--- config.mk ---
export PLATFORM = asap7
export DESIGN_NAME = uart_tx_fifo
export DESIGN_NICKNAME = d
export VERILOG_FILES = /design/src/rtl/uart_pkg.sv /design/src/rtl/sync_fifo.sv /design/src/rtl/uart_tx_fifo.sv
export SDC_FILE = /design/constraint.sdc
export NUM_CORES = 1
export LEC_CHECK = 0
export BUFFER_PORTS_ARGS = -buffer_cell BUFx2_ASAP7_75t_R
export CAP_MARGIN = 40
export CORE_ASPECT_RATIO = 0.7
export CORE_MARGIN = 0.5
export CORE_UTILIZATION = 50
export CORNER = BC
export CTS_CLUSTER_DIAMETER = 8
export DETAILED_ROUTE_END_ITERATION = 8
export GPL_TIMING_DRIVEN = 1
export PLACE_DENSITY = 0.69
export SLEW_MARGIN = 10
export SYNTH_ARGS = -nofsm -noshare
export SYNTH_HDL_FRONTEND = slang
export SYNTH_SLANG_ARGS = --single-unit
--- constraint.sdc ---
# times in ps, capacitances in fF
create_clock -name clk -period 1170 [get_ports clk]
set_input_delay 58.5 -clock clk [delete_from_list [all_inputs] [get_ports clk]]
set_output_delay 58.5 -clock clk [all_outputs]
set_load 0.5 [all_outputs]
--- src/rtl/uart_pkg.sv ---
// uart_pkg: shared FSM state, frame-format encodings and default divisor derivation for the UART transmitter.
package uart_pkg;

    typedef enum logic [2:0] {
        ST_IDLE   = 3'd0,
        ST_START  = 3'd1,
        ST_DATA   = 3'd2,
        ST_PARITY = 3'd3,
        ST_STOP   = 3'd4
    } state_e;

    typedef enum logic [1:0] {
        PAR_NONE     = 2'b00,
        PAR_EVEN     = 2'b01,
        PAR_ODD      = 2'b10,
        PAR_NONE_ALT = 2'b11
    } parity_e;

    typedef enum logic [1:0] {
        DB_5 = 2'b00,
        DB_6 = 2'b01,
        DB_7 = 2'b10,
        DB_8 = 2'b11
    } data_bits_e;

    function automatic longint unsigned def_div(input longint unsigned clk_freq, input longint unsigned baud);
        return clk_freq / baud;
    endfunction

endpackage

--- src/rtl/sync_fifo.sv ---
// sync_fifo: show-ahead synchronous FIFO; pushes while full and pops while empty are ignored.
module sync_fifo #(
    parameter int WIDTH = 8,
    parameter int DEPTH = 16
) (
    input  logic                   clk,
    input  logic                   rst,
    input  logic                   push,
    input  logic                   pop,
    input  logic [WIDTH-1:0]       din,
    output logic [WIDTH-1:0]       dout,
    output logic                   full,
    output logic                   empty,
    output logic [$clog2(DEPTH):0] level
);
    localparam int AW = $clog2(DEPTH);

    logic [WIDTH-1:0] mem_q [DEPTH];
    logic [AW-1:0]    wr_q, rd_q;
    logic [AW:0]      level_q;
    logic             do_push, do_pop;

    assign full    = level_q == (AW+1)'(DEPTH);
    assign empty   = level_q == '0;
    assign do_push = push & ~full;
    assign do_pop  = pop & ~empty;
    assign dout    = mem_q[rd_q];
    assign level   = level_q;

    always_ff @(posedge clk) begin
        if (rst) begin
            wr_q    <= '0;
            rd_q    <= '0;
            level_q <= '0;
        end else begin
            if (do_push) wr_q <= wr_q + AW'(1);
            if (do_pop) rd_q <= rd_q + AW'(1);
            level_q <= level_q + (AW+1)'(do_push) - (AW+1)'(do_pop);
        end
    end

    always_ff @(posedge clk) begin
        if (do_push) mem_q[wr_q] <= din;
    end

endmodule

--- src/rtl/uart_tx_fifo.sv ---
// uart_tx_fifo: FIFO-buffered UART transmitter with per-frame data length, parity, stop bits and bit period.
module uart_tx_fifo
    import uart_pkg::*;
#(
    parameter int unsigned CLK_FREQ   = 184333000,
    parameter int unsigned BAUD_RATE  = 115200,
    parameter int          FIFO_DEPTH = 16,
    parameter int          DIV_WIDTH  = 16
) (
    input  logic                          clk,
    input  logic                          rst,
    input  logic [7:0]                    s_data,
    input  logic                          s_valid,
    output logic                          s_ready,
    input  logic [1:0]                    cfg_data_bits,
    input  logic [1:0]                    cfg_parity,
    input  logic                          cfg_stop2,
    input  logic [DIV_WIDTH-1:0]          cfg_div,
    output logic                          tx,
    output logic                          busy,
    output logic [$clog2(FIFO_DEPTH):0]   fifo_level
);
    localparam longint unsigned DEF_DIV = def_div(CLK_FREQ, BAUD_RATE);
    localparam logic [DIV_WIDTH:0] ONE = 1;

    if (DEF_DIV == 0 || DEF_DIV >= (64'd1 << DIV_WIDTH)) begin : g_div_chk
        $error("DEF_DIV does not fit DIV_WIDTH");
    end
    if (FIFO_DEPTH < 2 || (FIFO_DEPTH & (FIFO_DEPTH - 1)) != 0) begin : g_depth_chk
        $error("FIFO_DEPTH must be a power of 2 and at least 2");
    end

    state_e               state_q;
    parity_e              parity_q;
    logic [1:0]           db_q;
    logic                 stop2_q, par_q, tx_q, busy_q;
    logic [DIV_WIDTH-1:0] div_q, eff_div;
    logic [DIV_WIDTH:0]   cnt_q, stop_len;
    logic [2:0]           bit_q;
    logic [7:0]           sh_q, fifo_dout;
    logic                 fifo_full, fifo_empty, push, pop;
    logic                 bit_end, stop_end, par_en;

    assign eff_div  = cfg_div == '0 ? DIV_WIDTH'(DEF_DIV) : (cfg_div == DIV_WIDTH'(1) ? DIV_WIDTH'(2) : cfg_div);
    assign s_ready  = ~fifo_full & ~rst;
    assign push     = s_valid & s_ready;
    assign stop_len = stop2_q ? {div_q, 1'b0} : {1'b0, div_q};
    assign bit_end  = cnt_q == {1'b0, div_q} - ONE;
    assign stop_end = cnt_q == stop_len - ONE;
    assign par_en   = parity_q == PAR_EVEN || parity_q == PAR_ODD;
    // Popping at the last stop cycle chains the next frame with no idle cycle.
    assign pop      = ~fifo_empty & (state_q == ST_IDLE || (state_q == ST_STOP && stop_end));
    assign tx       = tx_q;
    assign busy     = busy_q;

    sync_fifo #(.WIDTH(8), .DEPTH(FIFO_DEPTH)) u_fifo (
        .clk   (clk),
        .rst   (rst),
        .push  (push),
        .pop   (pop),
        .din   (s_data),
        .dout  (fifo_dout),
        .full  (fifo_full),
        .empty (fifo_empty),
        .level (fifo_level)
    );

    always_ff @(posedge clk) begin
        if (rst) begin
            state_q  <= ST_IDLE;
            tx_q     <= 1'b1;
            busy_q   <= 1'b0;
            cnt_q    <= '0;
            bit_q    <= '0;
            sh_q     <= '0;
            par_q    <= 1'b0;
            div_q    <= '0;
            db_q     <= '0;
            parity_q <= PAR_NONE;
            stop2_q  <= 1'b0;
        end else if (pop) begin
            state_q  <= ST_START;
            tx_q     <= 1'b0;
            busy_q   <= 1'b1;
            cnt_q    <= '0;
            bit_q    <= '0;
            sh_q     <= fifo_dout;
            par_q    <= 1'b0;
            div_q    <= eff_div;
            db_q     <= cfg_data_bits;
            parity_q <= parity_e'(cfg_parity);
            stop2_q  <= cfg_stop2;
        end else begin
            case (state_q)
                ST_IDLE: begin
                    tx_q   <= 1'b1;
                    busy_q <= push;
                end
                ST_START: begin
                    cnt_q <= bit_end ? '0 : cnt_q + ONE;
                    if (bit_end) begin
                        state_q <= ST_DATA;
                        tx_q    <= sh_q[0];
                    end
                end
                ST_DATA: begin
                    cnt_q <= bit_end ? '0 : cnt_q + ONE;
                    if (bit_end) begin
                        sh_q  <= sh_q >> 1;
                        par_q <= par_q ^ sh_q[0];
                        bit_q <= bit_q + 3'd1;
                        // Last data bit index is data length minus one: {1, cfg_data_bits}.
                        if (bit_q == {1'b1, db_q}) begin
                            state_q <= par_en ? ST_PARITY : ST_STOP;
                            tx_q    <= par_en ? (par_q ^ sh_q[0] ^ (parity_q == PAR_ODD)) : 1'b1;
                        end else begin
                            tx_q <= sh_q[1];
                        end
                    end
                end
                ST_PARITY: begin
                    cnt_q <= bit_end ? '0 : cnt_q + ONE;
                    if (bit_end) begin
                        state_q <= ST_STOP;
                        tx_q    <= 1'b1;
                    end
                end
                ST_STOP: begin
                    cnt_q <= stop_end ? '0 : cnt_q + ONE;
                    if (stop_end) begin
                        state_q <= ST_IDLE;
                        tx_q    <= 1'b1;
                        busy_q  <= push;
                    end
                end
                default: begin
                    state_q <= ST_IDLE;
                    tx_q    <= 1'b1;
                    busy_q  <= ~fifo_empty | push;
                    cnt_q   <= '0;
                end
            endcase
        end
    end

endmodule

==> results of run 1 <==
==> stage by stage <==
stage / total power [mW] / hold slack, ps
final: 1.27 / 16.6
after global routing: 1.31 / 14.6
after CTS: 1.27 / 15.2
after detailed placement: 0.996 / 44.2
after global placement: 0.987 / 44.9
after floorplan: 0.950 / 40.7
==> sequential cells by signal (all words and copies together) (netlist names), named ones only <==
name,count
parity_q,2
state_q,3
tx,1
stop2_q,1
u_fifo.wr_q,4
div_q,16
u_fifo.rd_q,4
db_q,2
u_fifo.level,5
busy,1
cnt_q,17
u_fifo.mem_q,128
bit_q,3
sh_q,8
par_q,1
==> Yosys cell counts (all sizes together) <==
cell    instances  area [um^2]
AND3           61         5.37
BUF           107         8.14
AO31            1        0.233
AOI22           2        0.292
OR2             7        0.700
AO211           2        0.467
AO221           5        0.729
INV           111         4.86
OA211         101         11.8
OA21           85         8.68
NOR2           78         6.82
OR4            10         1.02
AO21           96         8.43
AOI211          7         1.22
FA              1        0.204
OAI21          22         2.57
AO32            1        0.117
OR3            64         5.64
OR5             5        0.583
NAND3           5        0.933
DFFHQN        200         58.3
AND5           12         1.92
AND2           39         3.41
NOR3            4        0.642
NAND2         150         13.2
AO22            3        0.394
XNOR2          42         6.77
AOI221          9         1.84
AND4           27         2.77
XOR2           19         3.05
AOI21           4        0.467
==> worst max path at each step <==
stage / end / start / depth (start not counted)
after detailed placement: u_fifo.level[4]$_SDFF_PP0_ / stop2_q$_SDFFE_PP0P_ / 13
after global routing: u_fifo.level[4]$_SDFF_PP0_ / stop2_q$_SDFFE_PP0P_ / 14
after floorplan: u_fifo.level[4]$_SDFF_PP0_ / div_q[2]$_SDFFE_PP0P_ / 14
final: u_fifo.level[4]$_SDFF_PP0_ / stop2_q$_SDFFE_PP0P_ / 13
after CTS: u_fifo.level[4]$_SDFF_PP0_ / stop2_q$_SDFFE_PP0P_ / 13
after global placement: u_fifo.level[4]$_SDFF_PP0_ / stop2_q$_SDFFE_PP0P_ / 14
==> kinds of logic (layout without fill, tap and decap cells) <==
kind of cell	after synthesis	in the layout	synth area share, %
AND/OR/NAND/NOR	462	462	26.6
buffers and inverters	218	187	8.04
AO/OA/AOI/OAI	338	338	23.0
XOR/XNOR	61	61	6.07
flip-flops	200	200	36.1
adder cells (fa/ha/maj)	1	1	0.126
==> final cells by class <==
class	count	share of cell area [%]
multi-input cells	862	53.6
flip-flops and latches	200	34.6
clock inverters	9	0.822
clock buffers	22	3.80
inverters	111	2.88
repair buffers	45	2.38
well taps	110	1.90
==> critical path: cells and delay by family, from the launching register on <==
kind,cells,cell delay (ps)
XOR/XNOR,2,42
flip-flops,1,77
adder cells (fa/ha/maj),1,22
AO/OA/AOI/OAI,4,149
buffers and inverters,1,78
AND/OR/NAND/NOR,5,117
==> per-layer routing <==
| metal | global-route usage (%) | wire length [um] | part of all wire, % |
|---|---|---|---|
| M2 | 29.0 | 1460 | 46 |
| M3 | 17.9 | 1340 | 42 |
| M4 | 4.06 | 316 | 10 |
| M5 | 1.58 | 36 | 1.1 |
| M6 | 0 | 0 | 0 |
| M7 | 0 | 0 | 0 |
==> power groups by stage <==
stage                     logic [mW]  clock network (mW)  registers (mW)
after floorplan                0.568                   0           0.381
after global placement         0.554                   0           0.434
after CTS                      0.574               0.278           0.416
after detailed placement       0.572                   0           0.424
final                          0.580               0.277           0.416
after global routing           0.600               0.286           0.421
==> cell usage in the layout, fill, tap and decap left out, types with 22 or more instances in the layout <==
cell	instances
DFFHQNx1	199
NAND2x1	149
INVx1	111
OA211x2	101
AO21x1	94
OA21x2	85
NOR2x1	78
OR3x1	61
AND3x1	59
XNOR2x2	40
BUFx2	40
AND2x2	39
AND4x1	26
OAI21x1	22
==> metrics.txt, run 1 <==
area grow syn2layout=4.27%; Die ar.=between 300 and 400 um^2; Via Count=11000; RR Startpoint=stop2_q$_SDFFE_PP0P_; Yosys cell types=43; Max VDD drop=0.00276 V; setup violators final=0; Final HPWL DP=2140 um; TritonCTS clock tree=done; status=finished, final reports clean; Pleak=113 nW; Placed Cells=1327; Avg Cell Area, Syn=0.126 um^2; n_diodes=0; required time of the critical path=1219 ps; hold path depth=2; Slew @ Worst Pin=~170 ps; Wirelength per Cell=2.32 um; DR iter-0 viols=179; Crit-path slowest cell=INVx1; CP max stage delay=78 ps; I/O Buffers=39; fillcell total=1583; final core occ=roughly 53%; Hold/Removal Path Class=in2reg; Clock Latency Late Sink=~60 ps; crit path DAT=559 ps; syn_nets=between 1000 and 1500; share of layout cells above drive strength 1=30.7%; CTS Buffer Depth=2; cell area after layout=168 um^2; Internal=0.821 mW; placement-stage cell area=around 160 um^2; CTS Sinks=200; Post-CTS Setup Repair Bufs=0; DRT antenna net count=0; first-pass GRT wire length=4920 um; post-route setup TNS=0 ps; Die H=16.0 um; vias in the first global route=9575; global placer's final weighted congestion=approximately 0.56; 1st-pass router iterations=4; H-tree Lvls=4; min Tclk post-route=510 ps; Layout Cells excl Fill=1359; pwr dens=7560 nW/um^2; switching power=about 0.45 mW; Setup WS pre-CTS=668 ps; max_slew headroom=46.8%; Final WS setup=around 660 ps; CP max FO=33; Final Cycle Share=43.6%; critical path capture point type=register; I/O pins=40; combinational power share=45.5%; total track usage=10.6%; # Max-Cap Violations=0; row cnt=55; area of the multi-input gates=90.2 um^2; startpoint types=register; vias per cell=about 8.1; Routed WL=3160 um; Crit Reg-Reg Endpoint=u_fifo.level[4]$_SDFF_PP0_; clock power share=a little over a fifth; Die Width=between 20 and 25 um; Post-Syn Area=162 um^2; FF-to-FF setup slack=660 ps; fmax=between 1500 and 2000 MHz; Syn. warnings=1; critical path class=reg2reg; Num CTS Buffers=17; worst-path cell chain=INVx1, OA211x2, AND4x1, XNOR2x2, AND4x1, AND5x2, AO21x2, AO21x1, AND3x1, FAx1, AO32x1, XNOR2x2, AND2x2; Cells after Synth=1280; Worst Hold Path EP=db_q[0]$_SDFFE_PP0P_; gr ovfl total=0; Synth Register Bits=200; sequential fraction of the synthesis area=36.1%; nets=1270; CTS root buffer=BUFx8; Slew Limit Fails=0; register area=just under 60 um^2; largest net degree at the start of global routing=57; RSZ-0062 raised after global routing=no; hold buffer count at CTS=0; cts repair resizes=0; Core ar.=~320 um^2; Worst Skew=6.09 ps; Hold Startpoint=cfg_data_bits[0]; switching part of the total=between 30% and 40%; Final Hold Fails=0; CTS clk-pin slew, worst paths=14 ps; DRC violations left=0; Reg2Reg Depth=13; Seq pwr share=32.7%; initial core utilization=50.7%
No activity file was read; power rests on OpenSTA's default activity.
==> run 2: changes to the inputs <==
ABC_AREA = 1   (was default)
PLACE_DENSITY = 0.71   (was 0.69)
clock period = 460 ps   (was 1170 ps; I/O delays follow)
==> run 2 against run 1 <==
  * Maximum frequency grew 19%
  * Sequential power grew 130%
  * Die area grew 3.8%
  * Non-clock buffer count grew 59
  * Critical endpoint unchanged
  * Largest power group unchanged
==> metrics.txt, run 2 <==
syn_nets=approximately 1400; Synth area leader=DFFHQNx1; Final HPWL DP=between 2000 and 2500 um; synth top area cells=DFFHQNx1 (35%), NAND2x1 (13%), OA21x2 (10%), AO21x1 (8.5%), NOR2x1 (4.6%); Synth Register Bits=200; cell family with most CP delay=simple AND/OR/NAND/NOR gates; Hold/Removal Path Class=in2reg; count leader, synth=NAND2x1; cts repair resizes=0; Crit Reg-Reg Endpoint=u_fifo.level[4]$_SDFF_PP0_; Synth top area share=between 30% and 40%; initial core utilization=50.8%; startpoint types=register; Slew @ Worst Pin=roughly 160 ps; Final Cycle Share=93.0%; Core ar.=331 um^2; WL M3=roughly 1400 um; vias in the first global route=10200; Top cell by count, worst path=NAND2x1; CTS clk-pin slew, worst paths=around 19 ps; first-pass GRT wire length=5180 um; commonest non-fill, non-tap cells in the layout=NAND2x1 (243), DFFHQNx1 (200), OA21x2 (165), AO21x1 (163), INVx1 (101); crit path DAT=a little under 500 ps; critical path depth=22; Crit-path slowest cell=DFFHQNx1; fmax=2340 MHz; global placer's final weighted congestion=0.553; M4 Usage GRT=2.35%; status=finished, final reports clean; Yosys cell types=38; largest net degree at the start of global routing=65; Avg Cell Area, Syn=roughly 0.13 um^2; biggest regs=u_fifo.mem_q (128), cnt_q (17), div_q (16); RR Startpoint=stop2_q$_SDFFE_PP0P_; Wirelength per Cell=2.15 um; vias per cell=7.47; Via Count=11300; Final Hold Fails=0; M3 Use GR=18.6%; Routed WL=~3200 um; Largest register FFs=128; Setup WS pre-CTS=roughly 33 ps; Reg2Reg Depth=22; CP startpoint=stop2_q$_SDFFE_PP0P_; final core occ=55.0%; Post-CTS Setup Repair Bufs=0; cell area after layout=182 um^2; H-tree Lvls=4; required time of the critical path=513 ps; min Tclk post-route=428 ps; commonest non-fill, non-tap cell in the layout=NAND2x1; gr ovfl total=0; M4 wire length=271 um; Worst Skew=9.86 ps; share of layout cells above drive strength 1=30.8%; pwr dens=19400 nW/um^2; n_diodes=0; CTS Sinks=200; Main synth FF type=DFFHQNx1; Syn. warnings=1; Num CTS Buffers=17; CTS Buffer Depth=2; Die ar.=~370 um^2; WP buf/inv=2; FF-to-FF setup slack=32 ps; M2 wire length=1550 um; row cnt=56; # Max-Cap Violations=0; critical path capture point type=register; nets=1417; sequential fraction of the synthesis area=34.7%; Pleak=120 nW; I/O pins=40; hold path depth=3; DRC violations left=0; Hold Startpoint=s_data[5]; CTS root buffer=BUFx8; Die H=approximately 16 um; commonest cells in the netlist=NAND2x1 (243), DFFHQNx1 (200), OA21x2 (165); Post-Syn Area=168 um^2; RSZ-0062 raised after global routing=no; fillcell total=1702; Final WS setup=32.4 ps; Max VDD drop=0.00935 V; Top reg by flops=u_fifo.mem_q; 1st-pass router iterations=3; placement-stage cell area=169 um^2; M2 Usage GRT=between 30 and 40%; total track usage=10.8%; layer with the highest usage=M2; area grow syn2layout=8.27%; max_slew headroom=50.0%; TritonCTS clock tree=done; Clock Latency Late Sink=66 ps; setup violators final=0; critical path class=reg2reg; DRT antenna net count=0; post-route setup TNS=0 ps; I/O Buffers=39; CP max FO=12; ys async rst share=0%; Slew Limit Fails=0; CP max stage delay=~64 ps; Die Width=22.9 um; Worst Hold Path EP=u_fifo.mem_q[12][5]$_DFFE_PP_; DR iter-0 viols=215; worst-path cell chain=INVx2, NOR2x1, NOR2x1, NAND2x1, NOR2x1, NAND2x1, OAI21x1, NAND2x1, NOR2x1, NAND2x1, NOR2x1, NAND2x1, OAI21x1, NAND3x1, NAND2x1, AND2x2, FAx1, INVx1, AND3x1, OA22x2, AOI21x1, OA21x2; Cells after Synth=1336
## run 2: changes by cell type in the layout (fill, tap and decap cells not counted), sizes merged, moves of 35 or more
cell / previous run / this run
AO21: 96 / 163
OA21: 85 / 165
XNOR2: 42 / 7
BUF: 67 / 123
OA211: 101 / 4
AND3: 61 / 26
NAND2: 150 / 249
OR3: 64 / 3
## run 2: cell families (layout without fill, tap and decap cells)
family / Yosys count / in the layout / share of synthesized area [%]
DFF: 200 / 200 / 34.7
buffers and inverters: 181 / 242 / 6.37
and+or+nand+nor: 469 / 469 / 27.4
adders and majority gates: 1 / 1 / 0.121
AOI/OAI and AO/OA: 433 / 433 / 26.4
xor gates and xnor gates: 52 / 52 / 4.96
## run 2: worst reg2reg max path, stage by stage, from the launching register on
cell and delay [ps]:
DFFHQNx1 64, INVx2 37, NOR2x1 16, NOR2x1 16
NAND2x1 20, NOR2x1 12, NAND2x1 16, OAI21x1 10
NAND2x1 11, NOR2x1 9, NAND2x1 9, NOR2x1 11
NAND2x1 11, OAI21x1 14, NAND3x1 26, NAND2x1 13
AND2x2 21, FAx1 20, INVx1 17, AND3x1 16
OA22x2 20, AOI21x1 9, OA21x2 18
## run 2: metal layers
metal  vias up  share of wire (%)
M1        4492                  -
M2        6200                 48
M3         529                 43
M4          57                8.3
M5           0                1.3
M6           0                  0
M7           -                  0
## run 2: through the flow
stage / power [mW] / instances / hold WS (ps)
3_3_place_gp: 2.81 / 1424 / 41.2
4_1_cts: 3.53 / 1504 / 0.532
5_1_grt: 3.65 / 1509 / 2.75
2_1_floorplan: 2.68 / 1336 / 28.6
3_5_place_dp: 2.82 / 1424 / 41.9
6_report: 3.53 / 1509 / 1.23
## run 2: area by class of cell
type | count | area [um^2] | area share [%]
clock buffers | 19 | 5.66 | 3.11
clock inverters | 13 | 2.86 | 1.57
inverters | 106 | 4.75 | 2.61
multi-input cells | 955 | 99.0 | 54.4
flip-flops and latches | 200 | 58.3 | 32.1
well taps | 112 | 3.27 | 1.79
repair buffers | 104 | 8.06 | 4.43
## run 2: report_power, final
group	internal [mW]	switching [mW]
clock network	0.383	0.318
registers	0.838	0.124
logic	0.809	1.06
## run 2: how the worst max path moves through the flow
stage | endpoint | slack (ps)
detailed placement | u_fifo.level[4]$_SDFF_PP0_ | 33
floorplan | u_fifo.level[4]$_SDFF_PP0_ | 57
finish | u_fifo.level[4]$_SDFF_PP0_ | 32
global placement | u_fifo.level[4]$_SDFF_PP0_ | 39
CTS | u_fifo.level[4]$_SDFF_PP0_ | 32
global route | u_fifo.level[4]$_SDFF_PP0_ | 13
## run 2: repair_timing
item                                   4_1_cts  5_1_grt
endpoints found under the hold margin      153        4
hold buffers                                48        4
setup endpoints to repair                    0        0
==> run 3: changes to the inputs <==
CORE_MARGIN = default   (was 0.5)
==> run 3 against run 2 <==
  * Maximum frequency decreased by 3.2%
  * Cell count is 0.40% lower
  * Sequential cell count stayed put
  * Non-clock buffer count fell by 5
  * Via count grew 0.25%
  * Largest power group unchanged
  * Highest routed layer unchanged
==> metrics.txt, run 3 (same netlist as run 2, synthesis figures left out) <==
CTS root buffer=BUFx8; DRC violations left=0; global placer's final weighted congestion=~0.58; Final Hold Fails=0; CTS clk-pin slew, worst paths=14 ps; Max VDD drop=0.00635 V; Setup WS pre-CTS=about 24 ps; # Max-Cap Violations=0; Via Count=11300; CTS Sinks=200; commonest non-fill, non-tap cells in the layout=NAND2x1 (243), DFFHQNx1 (200), OA21x2 (165), AO21x1 (163), INVx1 (101); commonest non-fill, non-tap cell in the layout=NAND2x1; largest net degree at the start of global routing=65; DRT antenna net count=0; initial core utilization=50.8%; status=finished, final reports clean; critical path class=reg2reg; area grow syn2layout=7.97%; Worst Skew=10.5 ps; Crit-path slowest cell=DFFHQNx1; fmax=around 2300 MHz; Placed Cells=1425; H-tree Lvls=4; Top reg by flops=u_fifo.mem_q; Clock Latency Late Sink=~64 ps; n_diodes=0; required time of the critical path=509 ps; Layout Cells excl Fill=1503; Wirelength per Cell=2.18 um; min Tclk post-route=roughly 440 ps; biggest regs=u_fifo.mem_q (128), cnt_q (17), div_q (16); DR iter-0 viols=263; setup violators final=0; row cnt=56; Slew @ Worst Pin=132 ps; Die Width=approximately 24 um; Slew Limit Fails=0; RSZ-0062 raised after global routing=no; Final WS setup=18.2 ps; CP max stage delay=63 ps; Core ar.=331 um^2; I/O pins=40; max_slew headroom=58.8%; first-pass GRT wire length=5190 um; total track usage=about a tenth; final core occ=54.9%; cts repair resizes=0; CTS Buffer Depth=2; Hold/Removal Path Class=in2reg; crit path DAT=491 ps; Die ar.=415 um^2; Final Cycle Share=96.0%; Pleak=121 nW; gr ovfl total=0; CP max FO=7; 1st-pass router iterations=4; vias in the first global route=between 10000 and 15000; cell family with most CP delay=simple AND/OR/NAND/NOR gates; share of layout cells above drive strength 1=a little under a third; TritonCTS clock tree=done; hold buffer count at CTS=44; post-route setup TNS=0 ps; Top cell by count, worst path=NAND2x1; Routed WL=3280 um; Num CTS Buffers=17; vias per cell=7.52; critical path capture point type=register; Largest register FFs=128; pwr dens=about 20000 nW/um^2; startpoint types=register; Post-CTS Setup Repair Bufs=0; WP buf/inv=1; fillcell total=approximately 1700; I/O Buffers=39; Final HPWL DP=2300 um; nets=1412; worst-path cell chain=NAND2x2, NOR2x2, NAND3x2, NOR2x1, NAND3x2, NOR2x1, NAND2x1, OAI21x1, NAND2x1, OAI21x1, NAND3x1, NAND2x1, AND2x2, FAx1, INVx1, AND3x1, OA22x2, AOI21x1, OA21x2; Die H=about 17 um
## run 3: cell count changes in the layout (fill, tap and decap cells not counted), sizes merged
cell | previous run | this run
INV | 113 | 111
CKINVDC | 6 | 2
## run 3: through the flow
stage	instance area, um^2	hold WS, ps	total power, mW
floorplan	168	28.6	2.68
global placement	169	41.4	2.81
detailed placement	169	42.1	2.82
CTS	181	0.494	3.57
global route	181	0.295	3.69
finish	181	2.41	3.57
## run 3: metal layers
metal	up-vias	share of wire, %	GRT usage [%]	wire length (um)
M3	530	44	17.2	1430
M1	4482	-	-	-
M5	0	1.4	1.78	47
M2	6242	46	26.7	1520
M7	-	0	0	0
M6	0	0	0	0
M4	52	8.4	2.14	274
## run 3: power by group
group,switching [mW],leakage [nW],total [mW],internal (mW)
registers,0.120,27.9,0.958,0.839
logic,1.06,85.0,1.87,0.812
clock network,0.287,7.79,0.744,0.457
## run 3: layout make-up
class	instances	area (um^2)	area share, %
clock buffer	24	7.12	3.92
inverter	106	4.75	2.62
multi-input combinational	955	99.0	54.6
sequential	200	58.3	32.1
tap	112	3.27	1.80
clock inverter	7	1.20	0.659
timing repair buffer	99	7.77	4.28
## run 3: path summary, 6_finish.rpt
path                              start                          to  slack [ps]  depth (start not counted)
hold reg to reg    sh_q[0]$_SDFFE_PP0P_        sh_q[0]$_SDFFE_PP0P_          42                          1
setup reg to reg  div_q[1]$_SDFFE_PP0P_  u_fifo.level[4]$_SDFF_PP0_          18                         19
hold / removal               cfg_div[0]       div_q[0]$_SDFFE_PP0P_           2                          4
setup / recovery  div_q[1]$_SDFFE_PP0P_  u_fifo.level[4]$_SDFF_PP0_          18                         19
## run 3: tightest hold or removal path, cell delays in order
cell and delay (ps):
BUFx2 10, BUFx2 14, AND3x1 12, AO22x1 17
